===== src/rtl/int_square.sv =====
// Sequential integer squarer with remainder add: n = q*q + r, one radix-2
// shift-add step per cycle, MSB of q first. Inverse of the square-root unit.
module int_square #(
   parameter int WIDTH = 24
) (
   input  logic                 clk_i,
   input  logic                 reset_i,
   input  logic                 start_i,
   input  logic [WIDTH/2-1:0]   q_i,
   input  logic [WIDTH/2:0]     r_i,
   output logic [WIDTH-1:0]     n_o,
   output logic                 err_o,
   output logic                 busy_o,
   output logic                 valid_o
);

   localparam int HALF  = WIDTH / 2;
   localparam int CNT_W = (HALF > 1) ? $clog2(HALF) : 1;

   typedef enum logic [1:0] {IDLE, RUN, DONE} state_t;

   state_t               state_reg, state_next;
   logic [HALF-1:0]      q_reg;
   logic [HALF:0]        r_reg;
   logic [WIDTH-1:0]     acc_reg;
   logic [WIDTH-1:0]     acc_next;
   logic [WIDTH-1:0]     addend;
   logic [CNT_W-1:0]     cnt_reg;
   logic                 err_reg;
   logic [WIDTH-1:0]     n_reg;
   logic                 err_out_reg;
   logic                 valid_reg;
   logic                 cur_bit;
   logic                 err_in;

   assign cur_bit = q_reg[cnt_reg];

   // Partial product for this step: q gated by the current root bit.
   genvar gi;
   generate
      for (gi = 0; gi < HALF; gi++) begin : g_addend_lo
         assign addend[gi] = q_reg[gi] & cur_bit;
      end
      for (gi = HALF; gi < WIDTH; gi++) begin : g_addend_hi
         assign addend[gi] = 1'b0;
      end
   endgenerate

   assign acc_next = {acc_reg[WIDTH-2:0], 1'b0} + addend;
   assign err_in   = r_i > {q_i, 1'b0};

   always_ff @(posedge clk_i) begin
      if (reset_i) begin
         state_reg <= IDLE;
      end else begin
         state_reg <= state_next;
      end
   end

   always_comb begin
      state_next = state_reg;
      case (state_reg)
         IDLE:    if (start_i) state_next = RUN;
         RUN:     if (cnt_reg == '0) state_next = DONE;
         DONE:    state_next = IDLE;
         default: state_next = IDLE;
      endcase
   end

   always_ff @(posedge clk_i) begin
      if (reset_i) begin
         q_reg       <= '0;
         r_reg       <= '0;
         acc_reg     <= '0;
         cnt_reg     <= '0;
         err_reg     <= 1'b0;
         n_reg       <= '0;
         err_out_reg <= 1'b0;
         valid_reg   <= 1'b0;
      end else begin
         valid_reg <= 1'b0;
         case (state_reg)
            IDLE: begin
               if (start_i) begin
                  q_reg   <= q_i;
                  r_reg   <= r_i;
                  acc_reg <= '0;
                  cnt_reg <= CNT_W'(HALF - 1);
                  err_reg <= err_in;
               end
            end
            RUN: begin
               acc_reg <= acc_next;
               if (cnt_reg != '0) begin
                  cnt_reg <= cnt_reg - CNT_W'(1);
               end
            end
            DONE: begin
               // Wraps only for non-canonical remainders (err set).
               n_reg       <= acc_reg + {{(WIDTH-HALF-1){1'b0}}, r_reg};
               err_out_reg <= err_reg;
               valid_reg   <= 1'b1;
            end
            default: ;
         endcase
      end
   end

   assign n_o     = n_reg;
   assign err_o   = err_out_reg;
   assign busy_o  = (state_reg != IDLE);
   assign valid_o = valid_reg;

endmodule


===== config.mk =====
export PLATFORM = asap7
export DESIGN_NAME = int_square
export DESIGN_NICKNAME = d
export VERILOG_FILES = /design/src/rtl/int_square.sv
export SDC_FILE = /design/constraint.sdc
export NUM_CORES = 1
export LEC_CHECK = 0
export BUFFER_PORTS_ARGS = -buffer_cell BUFx2_ASAP7_75t_R
export CORE_MARGIN = 3
export CORE_UTILIZATION = 45
export CORNER = TC
export CTS_CLUSTER_DIAMETER = 25
export DETAILED_ROUTE_END_ITERATION = 10
export PLACE_DENSITY_LB_ADDON = 0.12
export SLEW_MARGIN = 20
export SYNTH_ARGS = -nofsm -noshare
export SYNTH_HDL_FRONTEND = slang
export SYNTH_SLANG_ARGS = --single-unit

===== constraint.sdc =====
# times in ps, capacitances in fF
create_clock -name clk_i -period 1605 [get_ports clk_i]
set_clock_uncertainty 10 [all_clocks]
set_input_delay 0 -clock clk_i [delete_from_list [all_inputs] [get_ports clk_i]]
set_output_delay 0 -clock clk_i [all_outputs]
set_load 2 [all_outputs]

==> results of run 1 <==
## cell usage after synthesis (2+ instances only)
master,count
OA211x2,53
INVx1,74
AOI21x1,5
XNOR2x1,6
OR3x1,14
OA21x2,15
AO21x1,32
XOR2x1,3
OAI22x1,25
DFFHQNx1,82
BUFx6f,4
NOR2x1,20
NAND2x1,44
OA31x2,3
OAI21x1,5
NAND3x1,2
AND3x1,11
XOR2x2,20
AO22x1,2
OA222x2,3
MAJx2,19
AND4x2,2
AO221x1,4
OR5x1,2
XNOR2x2,40
OA33x2,2
AND2x2,28
BUFx2,35
FAx1,3
OR4x1,9
AO32x1,8
OR2x2,14
OA22x2,4
AND4x1,5
BUFx3,8
## timing repair
action,in CTS,in global routing
hold buffers,71,0
endpoints found under the hold margin,34,0
setup buffers,0,0
## stage by stage
stage | setup slack, ps | std cells
final | 997.3 | 808
after CTS | 1000 | 808
after detailed placement | 1005 | 721
after floorplan | 1063 | 615
after global placement | 1014 | 721
after global routing | 974.8 | 808
## metal layers
layer	wire, um	track usage	share of wire
M7	0	0	0
M6	0	0	0
M5	34	0.01189	0.020
M4	163	0.02712	0.096
M3	834	0.1122	0.49
M2	667	0.1160	0.39
## layout make-up
| class | instances | share of cell area |
|---|---|---|
| inverters | 75 | 0.03648 |
| well taps | 96 | 0.03099 |
| flip-flops and latches | 82 | 0.2647 |
| clock inverters | 1 | 0.001130 |
| clock buffers | 15 | 0.02454 |
| repair buffers | 129 | 0.1048 |
| multi-input cells | 410 | 0.5374 |
## final timing paths
check / slack (ps) / cells after the start / from / endpoint
setup reg to reg: 997 / 14 / cnt_reg[0]$_SDFFE_PP0P_ / acc_reg[19]$_SDFFE_PP0P_
setup / recovery: 997 / 14 / cnt_reg[0]$_SDFFE_PP0P_ / acc_reg[19]$_SDFFE_PP0P_
hold / removal: 5 / 5 / start_i / r_reg[2]$_SDFFE_PP0P_
hold reg to reg: 45 / 1 / acc_reg[23]$_SDFFE_PP0P_ / acc_reg[23]$_SDFFE_PP0P_
## worst max-delay path, stage by stage (launching register included)
cell,delay [ps]
DFFHQNx1,86
INVx1,34
AND2x2,30
AO221x1,49
NAND3x2,60
NOR2x1,28
AND2x2,28
FAx1,29
INVx1,14
AO32x1,36
AO32x1,35
AO32x1,60
AND5x2,49
XOR2x1,25
OAI22x1,17
## power by group
part	switching (uW)	internal [uW]	total, uW
Sequential	5.65	65.2	70.9
Clock	21.9	27.3	49.1
Combinational	20.3	21.4	41.7
Total	47.8	114	162
## cell families (layout without fill, tap and decap cells)
family	after synthesis	in the layout
AO/OA/AOI/OAI	164	164
AND/OR/NAND/NOR	155	155
buffers and inverters	123	220
flip-flops	82	82
XOR/XNOR	69	69
adder cells (fa/ha/maj)	22	22
## layout by cell type (no fill, tap or decap), types with 2 or more instances in the layout
cell,count
AND2x2,28
AND3x1,11
AND4x1,5
AND4x2,2
AO21x1,32
AO221x1,4
AO22x1,2
AO32x1,8
AOI21x1,5
BUFx2,128
BUFx24,2
BUFx3,4
BUFx4,9
DFFHQNx1,82
FAx1,3
INVx1,74
MAJx2,19
NAND2x1,44
NAND3x1,2
NOR2x1,20
OA211x2,53
OA21x2,15
OA222x2,3
OA22x2,4
OA31x2,3
OA33x2,2
OAI21x1,5
OAI22x1,25
OR2x2,14
OR3x1,14
OR4x1,9
OR5x1,2
XNOR2x1,6
XNOR2x2,40
XOR2x1,3
XOR2x2,20
==> run_results.csv, run 1 <==
group,metric,value,unit
status,status,"complete, no violations",
sta,slew_headroom,0.4774,
detailed_routing,routed_via_density,7.010,
global_routing,overflow,0,
setup_path,worstSetupPathType,"flop to flop",
run,drv_cap,0,
sta,rsz0062_at_grt,"no",
sta,setup-tns-final,0,ps
die,num_rows,48,
sta,setup_viol,0,
synth,syn_nets,646,
detailed_routing,firstDrtPassIters,6,
clock_network,clk_pin_slew,26,ps
finish,drive_above_1_share,0.4958,
finish,n_antenna_cell,0,
synth,yosysTopAreaCellShare,0.3000,
synth,synthAdderAreaFrac,0.03897,
power,p_per_area,1791,nW/um^2
sta,hold_violations,0,
setup_path,worstPathArrival,648,ps
synth,yosys.area.top_type,"DFFHQNx1",
synth,syn_area,79.69,sq um
setup_path,cp.required,1646,ps
setup_path,worstPathMaxFanout,19,
power,leakage,0.08279,uW
global_routing,first_global_vias,5242,
detailed_routing,wl,1699,um
detailed_routing,drtIter0Drc,209,
global_routing,grt_pass1_wl,2643,um
synth,synth_compound_area_frac,0.2473,
placement,place_area,82.83,sq um
placement,portBuffers,54,
finish,area_growth,13.34,%
clock_network,numCtsBuffers,9,
finish,postLayoutCoreUtil,0.5268,
global_routing,grt_max_degree,51,
synth,yosys.area_share.simple,0.1822,
finish,design_area,90.32,sq um
die,io_pins,55,
sta,whs,4.815,ps
synth,ys_async_sr_fraction,0,
synth,synth_xor_area_frac,0.1405,
worst_hold_path,hold_path_class,"primary input to flop",
clock_network,clk_path_buf_depth,2,
synth,yosysWarningCount,1,
power,power,161.7,uW
sta,fin_crit_sh,0.3786,
detailed_routing,drc_errors,0,
synth,ys_ff_latch,82,
synth,synthTopCellsByArea,"DFFHQNx1 30%, XNOR2x2 8.0%, OA211x2 7.8%",
power,vdd_drop_max,0.5920,mV
synth,synth-main-ff-cell,"DFFHQNx1",
clock_network,cts.sinks,82,
clock_network,cts_tree,"built",
clock_network,cts_resized,0,
synth,synth_cells,615,
setup_path,critPathLaunchType,"flop",
detailed_routing,antenna_left,0,
die,floorplan.initialDensity,0.4648,
synth,synth_comb_area_leader,"compound AO/OA/AOI/OAI gates",
synth,yosys.cell_types.count,44,
placement,hpwlAfterDp,1255,um
finish,fillerInstances,861,
synth,ys_seq_area_frac,0.3000,
sta,slew_violations,0,
die,core,171.5,sq um
setup_path,endpoint_kind,"flop",
detailed_routing,routedWlPerCell,2.103,um
sta,worstMarginPinSlew,167.2,ps
placement,place.gp.congestion,0.5542,
sta,min_period,607.7,ps
clock_network,clockRootBuffer,"BUFx4",
synth,syn_area_per_cell,0.1296,sq um
die,die_h,19.31,um
die,fp.dieW,19.31,um
sta,maxClockFrequency,1646,MHz
clock_network,htree_levels,3,
finish,nNetsFinal,738,
global_routing,grt_util_all_layers,0.05517,
detailed_routing,vias,5664,
die,die-area,372.8,sq um
finish,seqCellArea,23.91,sq um
clock_network,insertion_delay,66,ps
finish,multi_input_area,48.54,sq um
Power figures use the tool's default switching activity.
==> run 2, diff against run 1 <==
--- a/config.mk
+++ b/config.mk
@@ -5,6 +5,7 @@
 export SDC_FILE = /design/constraint.sdc
 export NUM_CORES = 1
 export LEC_CHECK = 0
+export ABC_AREA = 1
 export BUFFER_PORTS_ARGS = -buffer_cell BUFx2_ASAP7_75t_R
 export CORE_MARGIN = 3
 export CORE_UTILIZATION = 45
==> constraint.sdc (replaced) <==
# times in ps, capacitances in fF
create_clock -name clk_i -period 510 [get_ports clk_i]
set_clock_uncertainty 10 [all_clocks]
set_input_delay 0 -clock clk_i [delete_from_list [all_inputs] [get_ports clk_i]]
set_output_delay 0 -clock clk_i [all_outputs]
set_load 2 [all_outputs]
==> run 2 against run 1 <==
  * Global-route usage up 0.66 points
  * Sequential share of layout area down 2.5 points
  * Cell area up 10%
  * First-iteration DRC count down 64%
  * Register-to-register slack worse by 970 ps
  * Synthesized cell count up 17%
  * Combinational power rose to 3.3 times the previous value
  * Flip-flop and latch count unchanged
  * Via count up 13%
  * Critical path depth up 3
  * Wire length up 16%
  * Final cell count up 21%
  * Critical path type unchanged
  * Critical endpoint is now acc_reg[22]$_SDFFE_PP0P_
  * Largest power group unchanged
  * Highest routed layer unchanged
==> run_results.csv, run 2 <==
group,metric,value,unit
global_routing,first_global_vias,6111,
worst_hold_path,min_to,"state_reg[0]$_SDFFE_PP0P_",
synth,synth_common_cells,"124 x INVx1, 82 x DFFHQNx1, 65 x OA21x2, 64 x NOR2x1, 60 x NAND2x1",
synth,ys_async_sr_fraction,0,
synth,yosys.area.top_type,"DFFHQNx1",
finish,area_growth,17.98,%
power,p_per_area,4985,nW/um^2
synth,synthTopCellsByArea,"DFFHQNx1 28%, AOI21x1 8.0%, OA21x2 7.9%",
detailed_routing,drc_errors,0,
synth,yosysWarningCount,1,
clock_network,clockRootBuffer,"BUFx4",
sta,setup_viol,0,
detailed_routing,antenna_left,0,
synth,synth-main-ff-cell,"DFFHQNx1",
global_routing,grt_util_all_layers,0.06175,
setup_path,worstSetupPathType,"flop to flop",
setup_path,worstPathMaxFanout,7,
finish,drive_above_1_share,0.3858,
finish,nNetsFinal,902,
setup_path,ff2ff_setup_slack,25,ps
placement,place.gp.congestion,0.5709,
synth,synth_cells,719,
detailed_routing,routedWlPerCell,2.026,um
synth,ys_ff_latch,82,
detailed_routing,routed_via_density,6.586,
synth,syn_nets,750,
sta,setup-tns-final,0,ps
finish,multi_input_area,52.95,sq um
setup_path,worstReg2RegEnd,"acc_reg[22]$_SDFFE_PP0P_",
clock_network,clk_pin_slew,29,ps
detailed_routing,wl_m4,163,um
sta,slew_headroom,0.4950,
global_routing,overflow,0,
sta,slew_violations,0,
detailed_routing,firstDrtPassIters,4,
clock_network,clk_path_buf_depth,2,
sta,whs,0.004892,ps
detailed_routing,drt-m2-wl,755,um
die,io_pins,55,
placement,hpwlAfterDp,1531,um
die,die-area,388.2,sq um
run,drv_cap,0,
synth,yosys.cell_types.count,39,
sta,worstMarginPinSlew,161.6,ps
die,die_h,19.70,um
clock_network,cts_tree,"built",
die,core,180.7,sq um
setup_path,worstPathArrival,531,ps
sta,rsz0062_at_grt,"no",
worst_hold_path,hp-start,"reset_i",
worst_hold_path,hold_path_class,"primary input to flop",
worst_hold_path,min_path_cells,3,
global_routing,grt_pass1_wl,3087,um
sta,maxClockFrequency,2062,MHz
detailed_routing,dr_wl_m3,999,um
die,fp.dieW,19.70,um
sta,fin_crit_sh,0.9508,
die,floorplan.initialDensity,0.4675,
placement,portBuffers,54,
finish,n_antenna_cell,0,
synth,syn_area_per_cell,0.1175,sq um
die,num_rows,49,
synth,yosysMostFrequentCell,"INVx1",
finish,seqCellArea,23.91,sq um
finish,final_cell_mix,"151 x BUFx2, 124 x INVx1, 82 x DFFHQNx1, 65 x OA21x2, 64 x NOR2x1",
detailed_routing,highest_layer,"M5",
clock_network,cts.sinks,82,
sta,min_period,484.9,ps
sta,hold_violations,0,
detailed_routing,wl,1973,um
synth,ys_seq_area_frac,0.2830,
setup_path,r2r_cells,17,
power,leakage,0.09110,uW
synth,yosysTopAreaCellShare,0.2830,
detailed_routing,drtIter0Drc,75,
detailed_routing,vias,6415,
clock_network,numCtsBuffers,9,
setup_path,critPathLaunchType,"flop",
synth,syn_area,84.49,sq um
global_routing,grt_max_degree,37,
finish,final_common_cell,"BUFx2",
power,vdd_drop_max,1.635,mV
finish,fillerInstances,941,
setup_path,r2r_start,"cnt_reg[1]$_SDFFE_PP0P_",
setup_path,endpoint_kind,"flop",
status,status,"complete, no violations",
clock_network,htree_levels,3,
clock_network,insertion_delay,67,ps
setup_path,cp.required,556,ps
[run 2: what timing repair did]
action / CTS / global route
resized for setup: 0 / 1
setup buffers: 0 / 1
hold buffers: 95 / 2
setup endpoints to repair: 0 / 3
endpoints found under the hold margin: 44 / 2
[run 2: area by class of cell]
cell class	count	share of cell area
Timing Repair Buffer	163	0.1210
Multi-Input combinational cell	489	0.5312
Inverter	126	0.05660
Sequential cell	82	0.2399
Clock inverter	5	0.007021
Clock buffer	11	0.01565
Tap cell	98	0.02867
[run 2: worst max-delay path by stage]
| stage | cells after the start | slack, ps | start | endpoint |
|---|---|---|---|---|
| detailed placement | 18 | 27 | cnt_reg[0]$_SDFFE_PP0P_ | acc_reg[13]$_SDFFE_PP0P_ |
| finish | 17 | 25 | cnt_reg[1]$_SDFFE_PP0P_ | acc_reg[22]$_SDFFE_PP0P_ |
| floorplan | 19 | 14 | cnt_reg[0]$_SDFFE_PP0P_ | acc_reg[13]$_SDFFE_PP0P_ |
| global placement | 16 | 39 | cnt_reg[1]$_SDFFE_PP0P_ | acc_reg[13]$_SDFFE_PP0P_ |
| global route | 19 | 2 | cnt_reg[0]$_SDFFE_PP0P_ | acc_reg[22]$_SDFFE_PP0P_ |
| CTS | 20 | 21 | cnt_reg[0]$_SDFFE_PP0P_ | acc_reg[22]$_SDFFE_PP0P_ |
[run 2: kinds of logic (layout without fill, tap and decap cells)]
| group | count (synthesis) | in the layout | synth area share |
|---|---|---|---|
| AO/OA/AOI/OAI | 245 | 245 | 0.3151 |
| XOR/XNOR | 43 | 43 | 0.08179 |
| buffers and inverters | 148 | 305 | 0.09094 |
| adder cells (fa/ha/maj) | 5 | 5 | 0.01035 |
| AND/OR/NAND/NOR | 196 | 196 | 0.2188 |
| flip-flops | 82 | 82 | 0.2830 |
[run 2: worst max-delay path, stage by stage, from the launching register on]
cell and delay (ps):
DFFHQNx1 87, BUFx3 37, AOI21x1 10, AND2x2 25
NOR2x1 13, OAI21x1 14, NAND2x1 27, NOR2x1 27
FAx1 30, INVx1 20, NAND3x1 27, NOR3x1 27
OAI21x1 32, NAND2x2 24, AOI21x1 18, NAND2x1 13
AOI21x1 12, BUFx2 19
[run 2: metrics by stage]
step                instances  utilization  instance area (sq um)  power, uW  worst slack (ps)
finish                    974       0.5515                  99.68      496.9             25.11
global route              974       0.5515                  99.68      511.2             2.342
CTS                       971       0.5499                  99.39      496.6             21.28
detailed placement        860       0.4991                  90.21      347.1             27.34
global placement          860       0.4991                  90.21      345.6             39.48
floorplan                 719            -                  84.49      328.6             14.20
[run 2: layer usage]
metal,GRT usage,vias up
M1,-,2631
M3,0.1333,270
M2,0.1256,3465
M5,0.01570,0
M6,0,0
M4,0.02206,49
M7,0,-
[run 2: power breakdown]
part | total, uW | switching, uW | internal (uW)
clock network | 143 | 77.7 | 65.4
logic | 136 | 72.6 | 63.0
registers | 218 | 12.2 | 206
==> run 3, diff against run 2 <==
--- a/config.mk
+++ b/config.mk
@@ -5,7 +5,6 @@
 export SDC_FILE = /design/constraint.sdc
 export NUM_CORES = 1
 export LEC_CHECK = 0
-export ABC_AREA = 1
 export BUFFER_PORTS_ARGS = -buffer_cell BUFx2_ASAP7_75t_R
 export CORE_MARGIN = 3
 export CORE_UTILIZATION = 45
==> run 3 against run 2 <==
  * Worst setup slack got worse by 20 ps
  * Cell area decreased by 5.3%
  * Sequential share of layout area increased by 1.4 points
  * Sequential power about the same
  * Non-clock buffer count increased by 17
  * Register-to-register slack got worse by 20 ps
  * Total power decreased by 2.7%
  * Combinational power increased by 10%
  * Count of clock-buffer cells in the layout increased by 2
  * Final cell count decreased by 12%
  * Fmax decreased by 4.0%
  * Via count decreased by 7.4%
  * Critical endpoint is now n_o[21]$_SDFFE_PP0P_
  * Largest power group unchanged
==> run_results.csv, run 3 (synthesis results as in run 1) <==
group,metric,value,unit
global_routing,overflow,0,
die,floorplan.initialDensity,0.4648,
finish,area_growth,18.41,%
sta,slew_headroom,0.4080,
finish,n_antenna_cell,0,
worst_hold_path,hold_path_class,"primary input to flop",
power,leakage,0.09081,uW
clock_network,numCtsBuffers,9,
clock_network,clk_pin_slew,27,ps
power,vdd_drop_max,1.495,mV
finish,final_cell_mix,"126 x BUFx2, 81 x DFFHQNx1, 73 x INVx1, 55 x BUFx3, 53 x OA211x2",
sta,hold_violations,0,
sta,whs,3.158,ps
clock_network,htree_levels,3,
placement,place_area,86.98,sq um
detailed_routing,drtIter0Drc,151,
placement,portBuffers,54,
detailed_routing,routedWlPerCell,2.086,um
die,die-area,372.8,sq um
clock_network,cts_tree,"built",
setup_path,worstPathMaxFanout,3,
setup_path,critPathLaunchType,"flop",
run,drv_cap,0,
clock_network,insertion_delay,66,ps
sta,setup-tns-final,0,ps
clock_network,clockRootBuffer,"BUFx4",
sta,setup_viol,0,
sta,fin_crit_sh,0.9907,
setup_path,ff2ff_setup_slack,5,ps
clock_network,cts.sinks,82,
detailed_routing,vias,5940,
worst_hold_path,min_path_cells,5,
setup_path,cp.required,553,ps
setup_path,endpoint_kind,"flop",
sta,worstMarginPinSlew,189.4,ps
global_routing,first_global_vias,5686,
power,p_per_area,5123,nW/um^2
die,num_rows,48,
setup_path,r2r_cells,15,
placement,hpwlAfterDp,1346,um
die,fp.dieW,19.31,um
placement,preCtsSetupSlack,-4.402,ps
worst_hold_path,min_to,"r_reg[2]$_SDFFE_PP0P_",
die,die_h,19.31,um
die,io_pins,55,
detailed_routing,routed_via_density,6.907,
finish,postLayoutCoreUtil,0.5503,
sta,rsz0062_at_grt,"yes",
setup_path,worstReg2RegEnd,"n_o[21]$_SDFFE_PP0P_",
status,status,"complete, no violations",
finish,design_area,94.36,sq um
sta,setup_ws,4.763,ps
clock_network,clk_path_buf_depth,2,
detailed_routing,firstDrtPassIters,3,
global_routing,grt_util_all_layers,0.05811,
sta,min_period,505.2,ps
detailed_routing,wl,1794,um
setup_path,worstPathArrival,548,ps
die,core,171.5,sq um
sta,slew_violations,0,
setup_path,worstSetupPathType,"flop to flop",
detailed_routing,drc_errors,0,
finish,final_common_cell,"BUFx2",
setup_path,r2r_start,"acc_reg[1]$_SDFFE_PP0P_",
finish,nNetsFinal,790,
finish,drive_above_1_share,0.5353,
worst_hold_path,hp-start,"start_i",
detailed_routing,antenna_left,0,
global_routing,grt_pass1_wl,2791,um
sta,maxClockFrequency,1979,MHz
placement,place.gp.congestion,0.5496,
global_routing,grt_max_degree,29,
## run 3: cell count changes in the layout (fill, tap and decap cells not counted), moves of 38 or more
| cell | change |
|---|---|
| OA211x2 | +48 |
| OAI21x1 | -38 |
| INVx1 | -51 |
| NOR2x1 | -45 |
| OA21x2 | -50 |
| AOI21x1 | -53 |
| BUFx3 | +43 |
## run 3: cell type report
class                      instances  area, sq um
multi-input combinational        411        48.80
clock inverter                     3       0.2624
sequential                        82        23.93
inverter                          75        3.310
fill                             907        77.10
timing repair buffer             180        13.92
clock buffer                      13        1.341
tap                               96        2.799
## run 3: how the worst max path moves through the flow
stage,startpoint,end,slack (ps),depth (start not counted)
6_report,acc_reg[1]$_SDFFE_PP0P_,n_o[21]$_SDFFE_PP0P_,5,15
5_1_grt,r_reg[0]$_SDFFE_PP0P_,n_o[21]$_SDFFE_PP0P_,-11,15
4_1_cts,cnt_reg[0]$_SDFFE_PP0P_,acc_reg[19]$_SDFFE_PP0P_,2,14
3_5_place_dp,cnt_reg[0]$_SDFFE_PP0P_,acc_reg[19]$_SDFFE_PP0P_,-4,14
3_3_place_gp,r_reg[0]$_SDFFE_PP0P_,n_o[21]$_SDFFE_PP0P_,0.6,15
2_1_floorplan,cnt_reg[0]$_SDFFE_PP0P_,acc_reg[17]$_SDFFE_PP0P_,-22,17
## run 3: through the flow
step | power, uW | cells
2_1_floorplan | 338.9 | 615
3_3_place_gp | 362.7 | 767
3_5_place_dp | 363.8 | 767
4_1_cts | 484.4 | 855
5_1_grt | 498.8 | 860
6_report | 483.4 | 860
## run 3: layer usage
layer  GRT usage  routed length (um)  part of all wire
M7             0                   0                 0
M6             0                   0                 0
M5       0.01340                  44             0.025
M4       0.02764                 167             0.093
M3        0.1209                 894              0.50
M2        0.1191                 688              0.38
## run 3: critical path, stage by stage (launching register included)
cell and delay, ps:
DFFHQNx1 62, INVx2 17, FAx1 23, INVx1 20, FAx1 30, MAJx2 38
OA221x2 34, OA222x2 34, OA211x2 32, AO221x1 35, MAJx2 30, MAJx2 34
OR3x1 34, XNOR2x1 22, OA21x2 26, NOR2x1 10
## run 3: report_power, final
part,switching [uW],internal [uW],total [uW]
clock network,68.7,47.4,116
logic,72.9,77.0,150
registers,12.1,205,217
total,154,330,483
## run 3: timing repair
item | CTS | global route
gates resized for setup | 1 | 2
pin swaps | 2 | 10
endpoints found under the hold margin | 34 | 0
endpoints found under the setup margin | 4 | 11
gates cloned | 0 | 1
setup buffers | 1 | 4
hold buffers | 71 | 0
